**config.mk**
```make
export PLATFORM = asap7
export DESIGN_NAME = irq_context_unit
export DESIGN_NICKNAME = d
export VERILOG_FILES = /design/src/rtl/irq_context_unit.sv
export SDC_FILE = /design/constraint.sdc
export NUM_CORES = 1
export LEC_CHECK = 0
export BUFFER_PORTS_ARGS = -buffer_cell BUFx2_ASAP7_75t_R
export CAP_MARGIN = 5
export CELL_PAD_IN_SITES_DETAIL_PLACEMENT = 1
export CELL_PAD_IN_SITES_GLOBAL_PLACEMENT = 1
export CORE_MARGIN = 1.2
export CORE_UTILIZATION = 40
export CORNER = TC
export DETAILED_ROUTE_END_ITERATION = 7
export GPL_TIMING_DRIVEN = 0
export PLACE_DENSITY_LB_ADDON = 0.1
export SYNTH_ARGS = -nofsm -noshare
export SYNTH_HDL_FRONTEND = slang
export SYNTH_SLANG_ARGS = --single-unit
export TNS_END_PERCENT = 20
```
**constraint.sdc**
```tcl
# times in ps, capacitances in fF
create_clock -name clock -period 290 [get_ports clock]
set_input_delay 29 -clock clock [delete_from_list [all_inputs] [get_ports clock]]
set_output_delay 29 -clock clock [all_outputs]
set_load 2 [all_outputs]
```
**src/rtl/irq_context_unit.sv**
```systemverilog
// Interrupt entry/return sequencer with the architectural PC, SP and SR.
// Pushes PC and SR on entry, vectors to VECTOR_BASE+channel, and pops SR then PC on return.
module irq_context_unit #(
    parameter int unsigned      WIDTH       = 16,
    parameter int unsigned      NUM_IRQ     = 4,
    parameter logic [WIDTH-1:0] SP_RESET    = 'h8000,
    parameter logic [WIDTH-1:0] VECTOR_BASE = 'h0010
) (
    input  logic               clock,
    input  logic               reset,
    input  logic               boundary,
    input  logic [NUM_IRQ-1:0] irq_req,
    output logic [NUM_IRQ-1:0] irq_ack,
    input  logic               set_pc,
    input  logic [WIDTH-1:0]   pc_in,
    input  logic               inc_pc,
    input  logic               flags_we,
    input  logic [4:0]         flags_in,
    input  logic               ie_set,
    input  logic               ie_clr,
    input  logic               rti,
    output logic               mem_req,
    output logic               mem_we,
    output logic [WIDTH-1:0]   mem_addr,
    output logic [WIDTH-1:0]   mem_wdata,
    input  logic               mem_ack,
    input  logic [WIDTH-1:0]   mem_rdata,
    output logic               busy,
    output logic [WIDTH-1:0]   pc,
    output logic [WIDTH-1:0]   sp,
    output logic [WIDTH-1:0]   sr
);

    localparam int unsigned      CH_W = (NUM_IRQ > 1) ? $clog2(NUM_IRQ) : 1;
    localparam logic [WIDTH-1:0] ONE  = WIDTH'(1);
    localparam logic [WIDTH-1:0] TWO  = WIDTH'(2);

    typedef enum logic [2:0] {
        S_IDLE,
        S_PUSH_PC,
        S_PUSH_SR,
        S_VECTOR,
        S_POP_SR,
        S_POP_PC
    } state_t;

    state_t            state;
    logic [CH_W-1:0]   channel;
    logic [WIDTH-1:0]  pc_q;
    logic [WIDTH-1:0]  sp_q;
    logic [WIDTH-1:0]  sr_q;

    logic              irq_any;
    logic              irq_found;
    logic [CH_W-1:0]   irq_sel;
    logic [WIDTH-1:0]  pc_idle;
    logic              accept;

    // Lowest-numbered pending channel wins.
    always_comb begin
        irq_any   = |irq_req;
        irq_found = 1'b0;
        irq_sel   = '0;
        for (int unsigned i = 0; i < NUM_IRQ; i++) begin
            if (irq_req[i] && !irq_found) begin
                irq_sel   = CH_W'(i);
                irq_found = 1'b1;
            end
        end
    end

    always_comb begin
        pc_idle = pc_q;
        if (set_pc) begin
            pc_idle = pc_in;
        end else if (inc_pc) begin
            pc_idle = pc_q + ONE;
        end
    end

    assign accept = boundary && sr_q[WIDTH-1] && irq_any;

    // Memory outputs are registered, so each one is loaded on the transition
    // into the state that presents it, using the SP/PC/SR that state will see.
    always_ff @(posedge clock) begin
        if (!reset) begin
            state     <= S_IDLE;
            channel   <= '0;
            pc_q      <= '0;
            sp_q      <= SP_RESET;
            sr_q      <= '0;
            irq_ack   <= '0;
            mem_req   <= 1'b0;
            mem_we    <= 1'b0;
            mem_addr  <= '0;
            mem_wdata <= '0;
        end else begin
            irq_ack <= '0;
            case (state)
                S_IDLE: begin
                    pc_q <= pc_idle;
                    if (flags_we) begin
                        sr_q[4:0] <= flags_in;
                    end
                    if (ie_clr) begin
                        sr_q[WIDTH-1] <= 1'b0;
                    end else if (ie_set) begin
                        sr_q[WIDTH-1] <= 1'b1;
                    end
                    if (rti) begin
                        state     <= S_POP_SR;
                        mem_req   <= 1'b1;
                        mem_we    <= 1'b0;
                        mem_addr  <= sp_q;
                        mem_wdata <= '0;
                    end else if (accept) begin
                        state     <= S_PUSH_PC;
                        channel   <= irq_sel;
                        mem_req   <= 1'b1;
                        mem_we    <= 1'b1;
                        mem_addr  <= sp_q - ONE;
                        mem_wdata <= pc_idle;
                    end
                end
                S_PUSH_PC: begin
                    if (mem_ack) begin
                        state     <= S_PUSH_SR;
                        sp_q      <= sp_q - ONE;
                        mem_addr  <= sp_q - TWO;
                        mem_wdata <= sr_q;
                    end
                end
                S_PUSH_SR: begin
                    if (mem_ack) begin
                        state     <= S_VECTOR;
                        sp_q      <= sp_q - ONE;
                        irq_ack   <= NUM_IRQ'(1) << channel;
                        mem_req   <= 1'b0;
                        mem_we    <= 1'b0;
                        mem_addr  <= '0;
                        mem_wdata <= '0;
                    end
                end
                S_VECTOR: begin
                    state         <= S_IDLE;
                    pc_q          <= VECTOR_BASE + WIDTH'(channel);
                    sr_q[WIDTH-1] <= 1'b0;
                end
                S_POP_SR: begin
                    if (mem_ack) begin
                        state    <= S_POP_PC;
                        sr_q     <= mem_rdata;
                        sp_q     <= sp_q + ONE;
                        mem_addr <= sp_q + ONE;
                    end
                end
                S_POP_PC: begin
                    if (mem_ack) begin
                        state     <= S_IDLE;
                        pc_q      <= mem_rdata;
                        sp_q      <= sp_q + ONE;
                        mem_req   <= 1'b0;
                        mem_we    <= 1'b0;
                        mem_addr  <= '0;
                        mem_wdata <= '0;
                    end
                end
                default: begin
                    state     <= S_IDLE;
                    mem_req   <= 1'b0;
                    mem_we    <= 1'b0;
                    mem_addr  <= '0;
                    mem_wdata <= '0;
                end
            endcase
        end
    end

    assign busy = (state != S_IDLE);
    assign pc   = pc_q;
    assign sp   = sp_q;
    assign sr   = sr_q;

endmodule

```
==> results.cfg, run 1 <==
[clock_network]
clkTransAtPathRegs_ps = 36
insertion_delay_ps = 72
htree_levels = 3
cts_root_buffer = BUFx4
clock_path_buffers = 2
cts_buffers = 9
cts.sinks = 91
cts_tree = built

[status]
violations = negative setup slack
status = finished with violations

[critical_path]
arrival_ps = 382
crit_fanout = 5
cp-startpoint = sp[3]
critical_path_class = register to register
slowest_delay_ps = 65
cpLargestDelayFamily = simple AND/OR/NAND/NOR gates
start_kind = register
cp_cell_sequence = BUFx6f > AND4x2 > BUFx3 > AND5x2 > AOI21x1 > OA21x2 > OR5x1 > OA211x2
critPathBufInv = 2
crit-reg2reg-launch = sp[3]
crit_slowest_cell = DFFHQNx1
end_kind = register
worstPathRequired_ps = 357

[floorplanning]
core-area_um2 = 231
row_count = 56
die_w_um = 17.8
io_pins = 138
die-area_um2 = 316
die_h_um = 17.8
initial_core_util_pct = 40.9

[placement]
place_hpwl_mm = 2.32
routabilityCongestion = 0.597
pre_cts_ws_ps = -50.8
placedCellCount = 1062
portBuffers = 135

[yosys]
yosysMostFrequentCell = INVx1
syn-num-nets = 866
syn-cell-area_um2 = 94.5
synth_warnings = 1
synth_seq_cells = 91
syn_avg_cell_area_um2 = 0.116
synth_common_cells = INVx1 (107), DFFHQNx1 (91), NAND2x1 (60)
synth-async-reset-ratio_pct = 0
yosysSeqAreaShare_pct = 28.1
synth_top_area_share_pct = 28.1
synth_area_leader_cell = DFFHQNx1
netlist_instances = 815
synthTopCellsByArea = DFFHQNx1 (28%), OA211x2 (7.2%), OA21x2 (5.6%)
ys.flop_type = DFFHQNx1
synth_cell_types = 35

[grt]
grt_max_degree = 19
grt_usage_pct = 11.5
grt_pass1_vias = 8088
grt_pass1_wl_mm = 4.58
overflow = 0

[power_and_ir_drop]
switching_share_pct = 38.2
seqPwrFrac_pct = 31.2
internal_power_mw = 1.02
pwr-share-comb_pct = 52.3
ir_drop_uv = 3710
p_per_area_mw_per_mm2 = 13900
leakage_nw = 119
clockPowerShare_pct = 16.5
switchingPower_mw = 0.630

[timing]
period_needed_ps = 316
worst_pin_slew_ps = 96.1
setup_violations = 28
maxSlewViolCount = 0
skew_ps = 6.16
fin_crit_sh_pct = 109
slew-limit-headroom_pct = 70.0
hold_viol_final = 0
rsz0062_at_grt = true
worst_slack_ps = -25.7
fmax_mhz = 3170

[final_layout]
layout-drive-gt1-share_pct = 50.8
syn_to_final_growth_pct = 25.4
final_nets = 1070
filler_cell_count = 1733
diodes = 0
fin_cells = 1136

[drt]
detail_route.iter0.violations = 199
wl_per_cell_um = 2.74
via_count = 8677
viasPerCell = 7.64
routed_wl_mm = 3.11
ant_nets = 0
dr.pass1.iters = 4
drcViolationCount = 0

[hold_path]
worstHoldStart = mem_rdata[9]
hp-class = input port to register

[run]
maxCapViolCount = 0
[state kept, by name, indices dropped and copies added (netlist names)]
| name | flops |
|---|---|
| channel | 2 |
| irq_ack | 4 |
| mem_addr | 16 |
| mem_req | 1 |
| mem_wdata | 16 |
| mem_we | 1 |
| pc | 16 |
| sp | 16 |
| sr | 16 |
| state | 3 |
[tightest hold or removal path, delay by kind of cell]
| kind | cells | cell delay [ps] |
|---|---|---|
| AO/OA/AOI/OAI | 2 | 49 |
| buffers and inverters | 1 | 16 |
[layer usage]
layer  vias up  wire [um]  global-route usage, %  share of wire, %
M1        3258          -                      -                 -
M2        4799       1200                   26.0                39
M3         521       1560                   24.3                50
M4          99        255                   2.57               8.2
M5           0         86                   2.68               2.8
M6           0          0                      0                 0
M7           -          0                      0                 0
[final timing paths]
path              depth (start not counted)  slack, ps      endpoint
setup / recovery                          8        -26  mem_addr[14]
hold reg to reg                           1         61    irq_ack[2]
hold / removal                            3          4         pc[9]
setup reg to reg                          8        -26  mem_addr[14]
[power groups by stage]
| stage | registers (mW) | clock network, mW | logic [mW] |
|---|---|---|---|
| 2_1_floorplan | 0.528 | 0 | 0.593 |
| 3_3_place_gp | 0.535 | 0 | 0.760 |
| 3_5_place_dp | 0.535 | 0 | 0.762 |
| 4_1_cts | 0.513 | 0.275 | 0.827 |
| 5_1_grt | 0.517 | 0.285 | 0.896 |
| 6_report | 0.513 | 0.272 | 0.862 |
[area by class of cell]
| cell class | count | area (um2) | share of cell area (%) |
|---|---|---|---|
| timing repair buffer | 195 | 15.1 | 12.8 |
| inverter | 107 | 4.75 | 4.01 |
| multi-input combinational | 549 | 59.6 | 50.4 |
| clock inverter | 6 | 0.962 | 0.812 |
| clock buffer | 10 | 1.36 | 1.14 |
| tap | 112 | 3.27 | 2.76 |
| buffer | 66 | 6.81 | 5.75 |
| sequential | 91 | 26.5 | 22.4 |
[metrics by stage]
step	util, %	cell area (um2)	total power, mW	setup TNS [ps]	hold WS (ps)
2_1_floorplan	-	94.6	1.12	-170	54.5
3_3_place_gp	46.6	108	1.29	-1571	62.0
3_5_place_dp	46.6	108	1.30	-1537	62.2
4_1_cts	49.9	115	1.61	-321	0.232
5_1_grt	51.3	118	1.70	-476	2.67
6_report	51.3	118	1.65	-303	4.11
[cells in the final DEF, fill, tap and decap left out, drive strengths merged, types with 18 or more instances in the layout]
| cell type | Yosys | final |
|---|---|---|
| OR3 | 29 | 29 |
| OA211 | 58 | 58 |
| AO32 | 18 | 18 |
| AND3 | 49 | 49 |
| OR4 | 19 | 19 |
| INV | 107 | 112 |
| OR2 | 27 | 27 |
| AND2 | 42 | 42 |
| AO21 | 52 | 52 |
| NAND2 | 60 | 60 |
| XNOR2 | 29 | 29 |
| OA21 | 52 | 52 |
| AO221 | 18 | 18 |
| BUF | 68 | 271 |
| DFFHQN | 91 | 91 |
| NOR2 | 19 | 19 |
[timing repair]
action                     in CTS  in global routing
gates resized for setup        69                 34
cloned                          2                  0
hold buffers                   14                  1
setup endpoints to repair      63                 60
pin swaps                      14                 17
hold endpoints to repair        9                  1
setup buffers                  23                 20
[cell families after synthesis]
| group | after synthesis | share of synthesized area (%) |
|---|---|---|
| AO/OA/AOI/OAI | 243 | 29.5 |
| AND/OR/NAND/NOR | 275 | 26.6 |
| XOR/XNOR | 31 | 5.31 |
| flip-flops | 91 | 28.1 |
| buffers and inverters | 175 | 10.5 |
Note: power is estimated with default switching activity, not from simulation.
==> inputs of run 2 (changes only) <==
PLACE_DENSITY_LB_ADDON = 0.12   (was 0.1)
==> results.cfg, run 2 (same netlist as run 1, synthesis figures left out) <==
[power_and_ir_drop]
leakage_nw = 122
clockPowerShare_pct = 16.1
power.total_mw = 1.67
switching_share_pct = 37.8
pwr-share-comb_pct = 53.1
ir_drop_uv = 3580
switchingPower_mw = 0.633
internal_power_mw = 1.04
seqPwrFrac_pct = 30.7
p_per_area_mw_per_mm2 = 13900

[final_layout]
multi_input_area_um2 = 59.7
mostFrequentLayoutCells = BUFx2 (177), INVx1 (103), DFFHQNx1 (91)
layout-drive-gt1-share_pct = 51.0
fin_cells = 1146
design_area_um2 = 120
syn_to_final_growth_pct = 27.1
fin_util_pct = 52.0
seq_area_um2 = 26.5
diodes = 0
layout_commonest_cell = BUFx2
final_nets = 1080
filler_cell_count = 1722

[timing]
fin_tns_setup_ps = -318
rsz0062_at_grt = true
skew_ps = 5.61
worst_pin_slew_ps = 98.8
hold_viol_final = 0
worst_slack_ps = -24.7
fin_crit_sh_pct = 109
maxSlewViolCount = 0
fmax_mhz = 3180
whs_ps = 5.84
period_needed_ps = 315
setup_violations = 33
slew-limit-headroom_pct = 69.1

[clock_network]
htree_levels = 3
cts.sinks = 91
clkTransAtPathRegs_ps = 32
cts_tree = built
clock_path_buffers = 2
cts_buffers = 9
insertion_delay_ps = 71
cts_root_buffer = BUFx4

[drt]
m3WireLength_mm = 1.54
wl_per_cell_um = 2.70
viasPerCell = 7.76
drt-m2-wl_mm = 1.21
detail_route.iter0.violations = 212
wl_m4_um = 249
drcViolationCount = 0
routed_wl_mm = 3.10
ant_nets = 0
dr.pass1.iters = 4
via_count = 8890

[critical_path]
cpLargestDelayFamily = simple AND/OR/NAND/NOR gates
slowest_delay_ps = 65
path_depth = 8
ff2ff_setup_slack_ps = -25
crit-reg2reg-launch = sp[3]
critical_path_class = register to register
cp_common_cell = BUFx6f
crit_fanout = 5
end_kind = register
cp_cell_sequence = BUFx6f > AND4x2 > BUFx6f > AND5x2 > XNOR2x2 > AND2x2 > OR4x1 > OA21x2
start_kind = register
r2r-end = mem_addr[15]
arrival_ps = 386
crit_slowest_cell = DFFHQNx1
critPathBufInv = 2
reg2regPathDepth = 8
worstPathRequired_ps = 361

[floorplanning]
initial_core_util_pct = 40.9
core-area_um2 = 231
die-area_um2 = 316
die_h_um = 17.8
die_w_um = 17.8
io_pins = 138
row_count = 56

[placement]
placedCellCount = 1062
place_hpwl_mm = 2.30
placed_cell_area_um2 = 108
routabilityCongestion = 0.602
portBuffers = 135
pre_cts_ws_ps = -51.4

[hold_path]
hold_path_depth = 3
hp-class = input port to register
worstHoldEndpoint = pc[14]
worstHoldStart = mem_rdata[14]

[grt]
grt_pass1_vias = 7962
overflow = 0
grt_max_degree = 19
grt_usage_pct = 11.4
grt_pass1_wl_mm = 4.55

[run]
maxCapViolCount = 0

[status]
violations = negative setup slack
status = finished with violations
## run 2: cell count changes in the layout (fill, tap and decap cells not counted), sizes merged
cell  previous run  this run
BUF            271       281
## run 2: worst register-to-register path, stage delays in order (launching register included)
cell and delay [ps]:
DFFHQNx1 65, BUFx6f 23, AND4x2 44, BUFx6f 26, AND5x2 40, XNOR2x2 37, AND2x2 21, OR4x1 36
OA21x2 25
## run 2: routing by layer
metal	share of wire [%]	vias up	global-route usage (%)
M7	0	-	0
M6	0.065	0	0
M5	3.2	2	2.85
M4	8.0	93	2.41
M3	50	583	23.9
M2	39	4932	26.0
M1	-	3280	-
## run 2: cell type report
class	instances	share of cell area [%]
plain buffers	64	5.89
clock buffers	10	1.13
clock inverters	6	0.801
inverters	107	3.98
multi-input cells	549	49.7
flip-flops and latches	91	22.1
well taps	112	2.72
repair buffers	207	13.6
## run 2: how the worst max path moves through the flow
stage               slack [ps]       endpoint  startpoint
detailed placement         -51  mem_wdata[14]    state[2]
finish                     -25   mem_addr[15]       sp[3]
floorplan                  -15   mem_addr[12]       sp[0]
global placement           -52  mem_wdata[14]    state[2]
CTS                        -24   mem_addr[12]       sp[3]
global route               -28   mem_addr[12]       sp[3]
## run 2: power groups by stage
stage	clock network, mW	logic (mW)	registers, mW
floorplan	0	0.593	0.528
global placement	0	0.760	0.535
detailed placement	0	0.762	0.535
CTS	0.270	0.860	0.513
global route	0.282	0.923	0.517
finish	0.270	0.889	0.514
## run 2: timing repair
| item | CTS | global route |
|---|---|---|
| hold endpoints to repair | 9 | 0 |
| pin swaps | 23 | 29 |
| setup buffers | 36 | 16 |
| gates resized for setup | 91 | 32 |
| setup endpoints to repair | 63 | 70 |
| hold buffers | 15 | 0 |
| gates cloned | 4 | 1 |
==> inputs of run 3 (changes only) <==
CELL_PAD_IN_SITES_DETAIL_PLACEMENT = not set   (was 1)
CELL_PAD_IN_SITES_GLOBAL_PLACEMENT = not set   (was 1)
CORE_UTILIZATION = 52   (was 40)
==> results.cfg, run 3 (same netlist as run 1, synthesis figures left out) <==
[timing]
maxSlewViolCount = 0
worst_pin_slew_ps = 95.3
skew_ps = 6.23
period_needed_ps = 315
fin_tns_setup_ps = -347
fmax_mhz = 3170
fin_crit_sh_pct = 109
worst_slack_ps = -25.1
slew-limit-headroom_pct = 70.2
setup_violations = 36
rsz0062_at_grt = true
hold_viol_final = 0

[run]
maxCapViolCount = 0

[clock_network]
insertion_delay_ps = 70
cts.sinks = 91
clock_path_buffers = 2
htree_levels = 3
cts_root_buffer = BUFx4
cts_buffers = 9
cts_tree = built
clkTransAtPathRegs_ps = 34

[final_layout]
mostFrequentLayoutCells = BUFx2 (181), INVx1 (103), DFFHQNx1 (89)
layout_commonest_cell = BUFx2
final_nets = 1080
syn_to_final_growth_pct = 26.3
diodes = 0
multi_input_area_um2 = 59.6
seq_area_um2 = 26.6
design_area_um2 = 119
filler_cell_count = 1002
layout-drive-gt1-share_pct = 51.3

[drt]
via_count = 8942
drt-m2-wl_um = 966
viasPerCell = 7.90
dr.pass1.iters = 4
detail_route.iter0.violations = 207
drcViolationCount = 0
ant_nets = 0
routed_wl_mm = 2.84
m3WireLength_mm = 1.37
wl_m4_um = 367
wl_per_cell_um = 2.51

[critical_path]
worstPathRequired_ps = 357
slowest_delay_ps = 63
end_kind = register
cp_common_cell = BUFx6f
crit_fanout = 7
critical_path_class = register to register
arrival_ps = 382
critPathBufInv = 2
cp_cell_sequence = BUFx6f > AND4x2 > BUFx6f > AND5x2 > XNOR2x2 > AND2x2 > OR4x1 > OA21x2
crit_slowest_cell = DFFHQNx1
cpLargestDelayFamily = simple AND/OR/NAND/NOR gates
start_kind = register

[power_and_ir_drop]
clockPowerShare_pct = 15.0
internal_power_mw = 0.996
switching_share_pct = 38.8
p_per_area_mw_per_mm2 = 13600
leakage_nw = 121
ir_drop_uv = 4240
switchingPower_mw = 0.630
pwr-share-comb_pct = 53.3
seqPwrFrac_pct = 31.7

[status]
status = finished with violations
violations = negative setup slack

[placement]
place_hpwl_mm = 2.04
portBuffers = 135
placed_cell_area_um2 = 107
routabilityCongestion = 0.604

[grt]
grt_pass1_wl_mm = 4.11
overflow = 0
grt_max_degree = 20
grt_usage_pct = 13.1
grt_pass1_vias = 7573

[hold_path]
hp-class = input port to register

[floorplanning]
die_h_um = 15.9
row_count = 49
initial_core_util_pct = 53.3
core-area_um2 = 177
die-area_um2 = 252
die_w_um = 15.9
io_pins = 138
## run 3: cell types whose count changed in the layout (fill, tap and decap cells not counted), moves of 2 or more
cell / change
AND3x2: +2
AND3x4: -3
AND5x1: -2
AND5x2: +2
BUFx2: +4
BUFx4f: +2
BUFx6f: -5
CKINVDCx8: +3
DFFHQNx1: -2
DFFHQNx2: +2
INVx8: -2
## run 3: layout make-up
| cell class | instances | area share [%] |
|---|---|---|
| clock inverter | 7 | 1.36 |
| sequential | 91 | 22.3 |
| timing repair buffer | 207 | 13.8 |
| buffer | 64 | 5.49 |
| clock buffer | 9 | 0.770 |
| tap | 98 | 2.39 |
| multi-input combinational | 549 | 49.9 |
| inverter | 107 | 4.02 |
## run 3: path summary, 6_finish.rpt
kind,start,depth (start not counted),slack [ps],endpoint
max,sp[3],8,-25,mem_addr[15]
max reg2reg,sp[3],8,-25,mem_addr[15]
min reg2reg,channel[0],1,56,irq_ack[2]
min,flags_in[4],3,3,sr[4]
## run 3: metrics by stage
stage	std cells	power [mW]	setup WS (ps)	hold WS (ps)	utilization [%]
floorplan	815	1.12	-14.6	54.5	-
global placement	1048	1.29	-43.7	62.3	60.6
detailed placement	1048	1.29	-44.7	62.2	60.6
global route	1132	1.67	-24.5	0.995	67.3
finish	1132	1.63	-25.1	3.47	67.3
CTS	1111	1.59	-20.5	0.157	65.8
## run 3: metal layers
metal | global-route usage, % | vias to the layer above | part of all wire [%]
M2 | 29.6 | 4705 | 34
M4 | 2.67 | 119 | 13
M5 | 3.94 | 0 | 4.5
M1 | - | 3278 | -
M6 | 0 | 0 | 0
M3 | 27.3 | 840 | 48
M7 | 0 | - | 0
## run 3: worst min-delay path: stages
cell and delay, ps:
BUFx2 15, AO32x1 24, OA21x2 23
## run 3: timing repair
action,in CTS,in global routing
hold buffers,11,4
setup endpoints to repair,60,60
pin swaps,34,32
gates resized for setup,72,30
endpoints found under the hold margin,8,4
cloned,2,0
setup buffers,35,20
## run 3: power groups by stage
stage                     Clock, mW  Sequential (mW)  Combinational, mW
after floorplan                   0            0.528              0.593
after global placement            0            0.535              0.750
after detailed placement          0            0.535              0.751
after CTS                     0.243            0.514              0.838
after global routing          0.254            0.519              0.895
final                         0.244            0.515              0.868
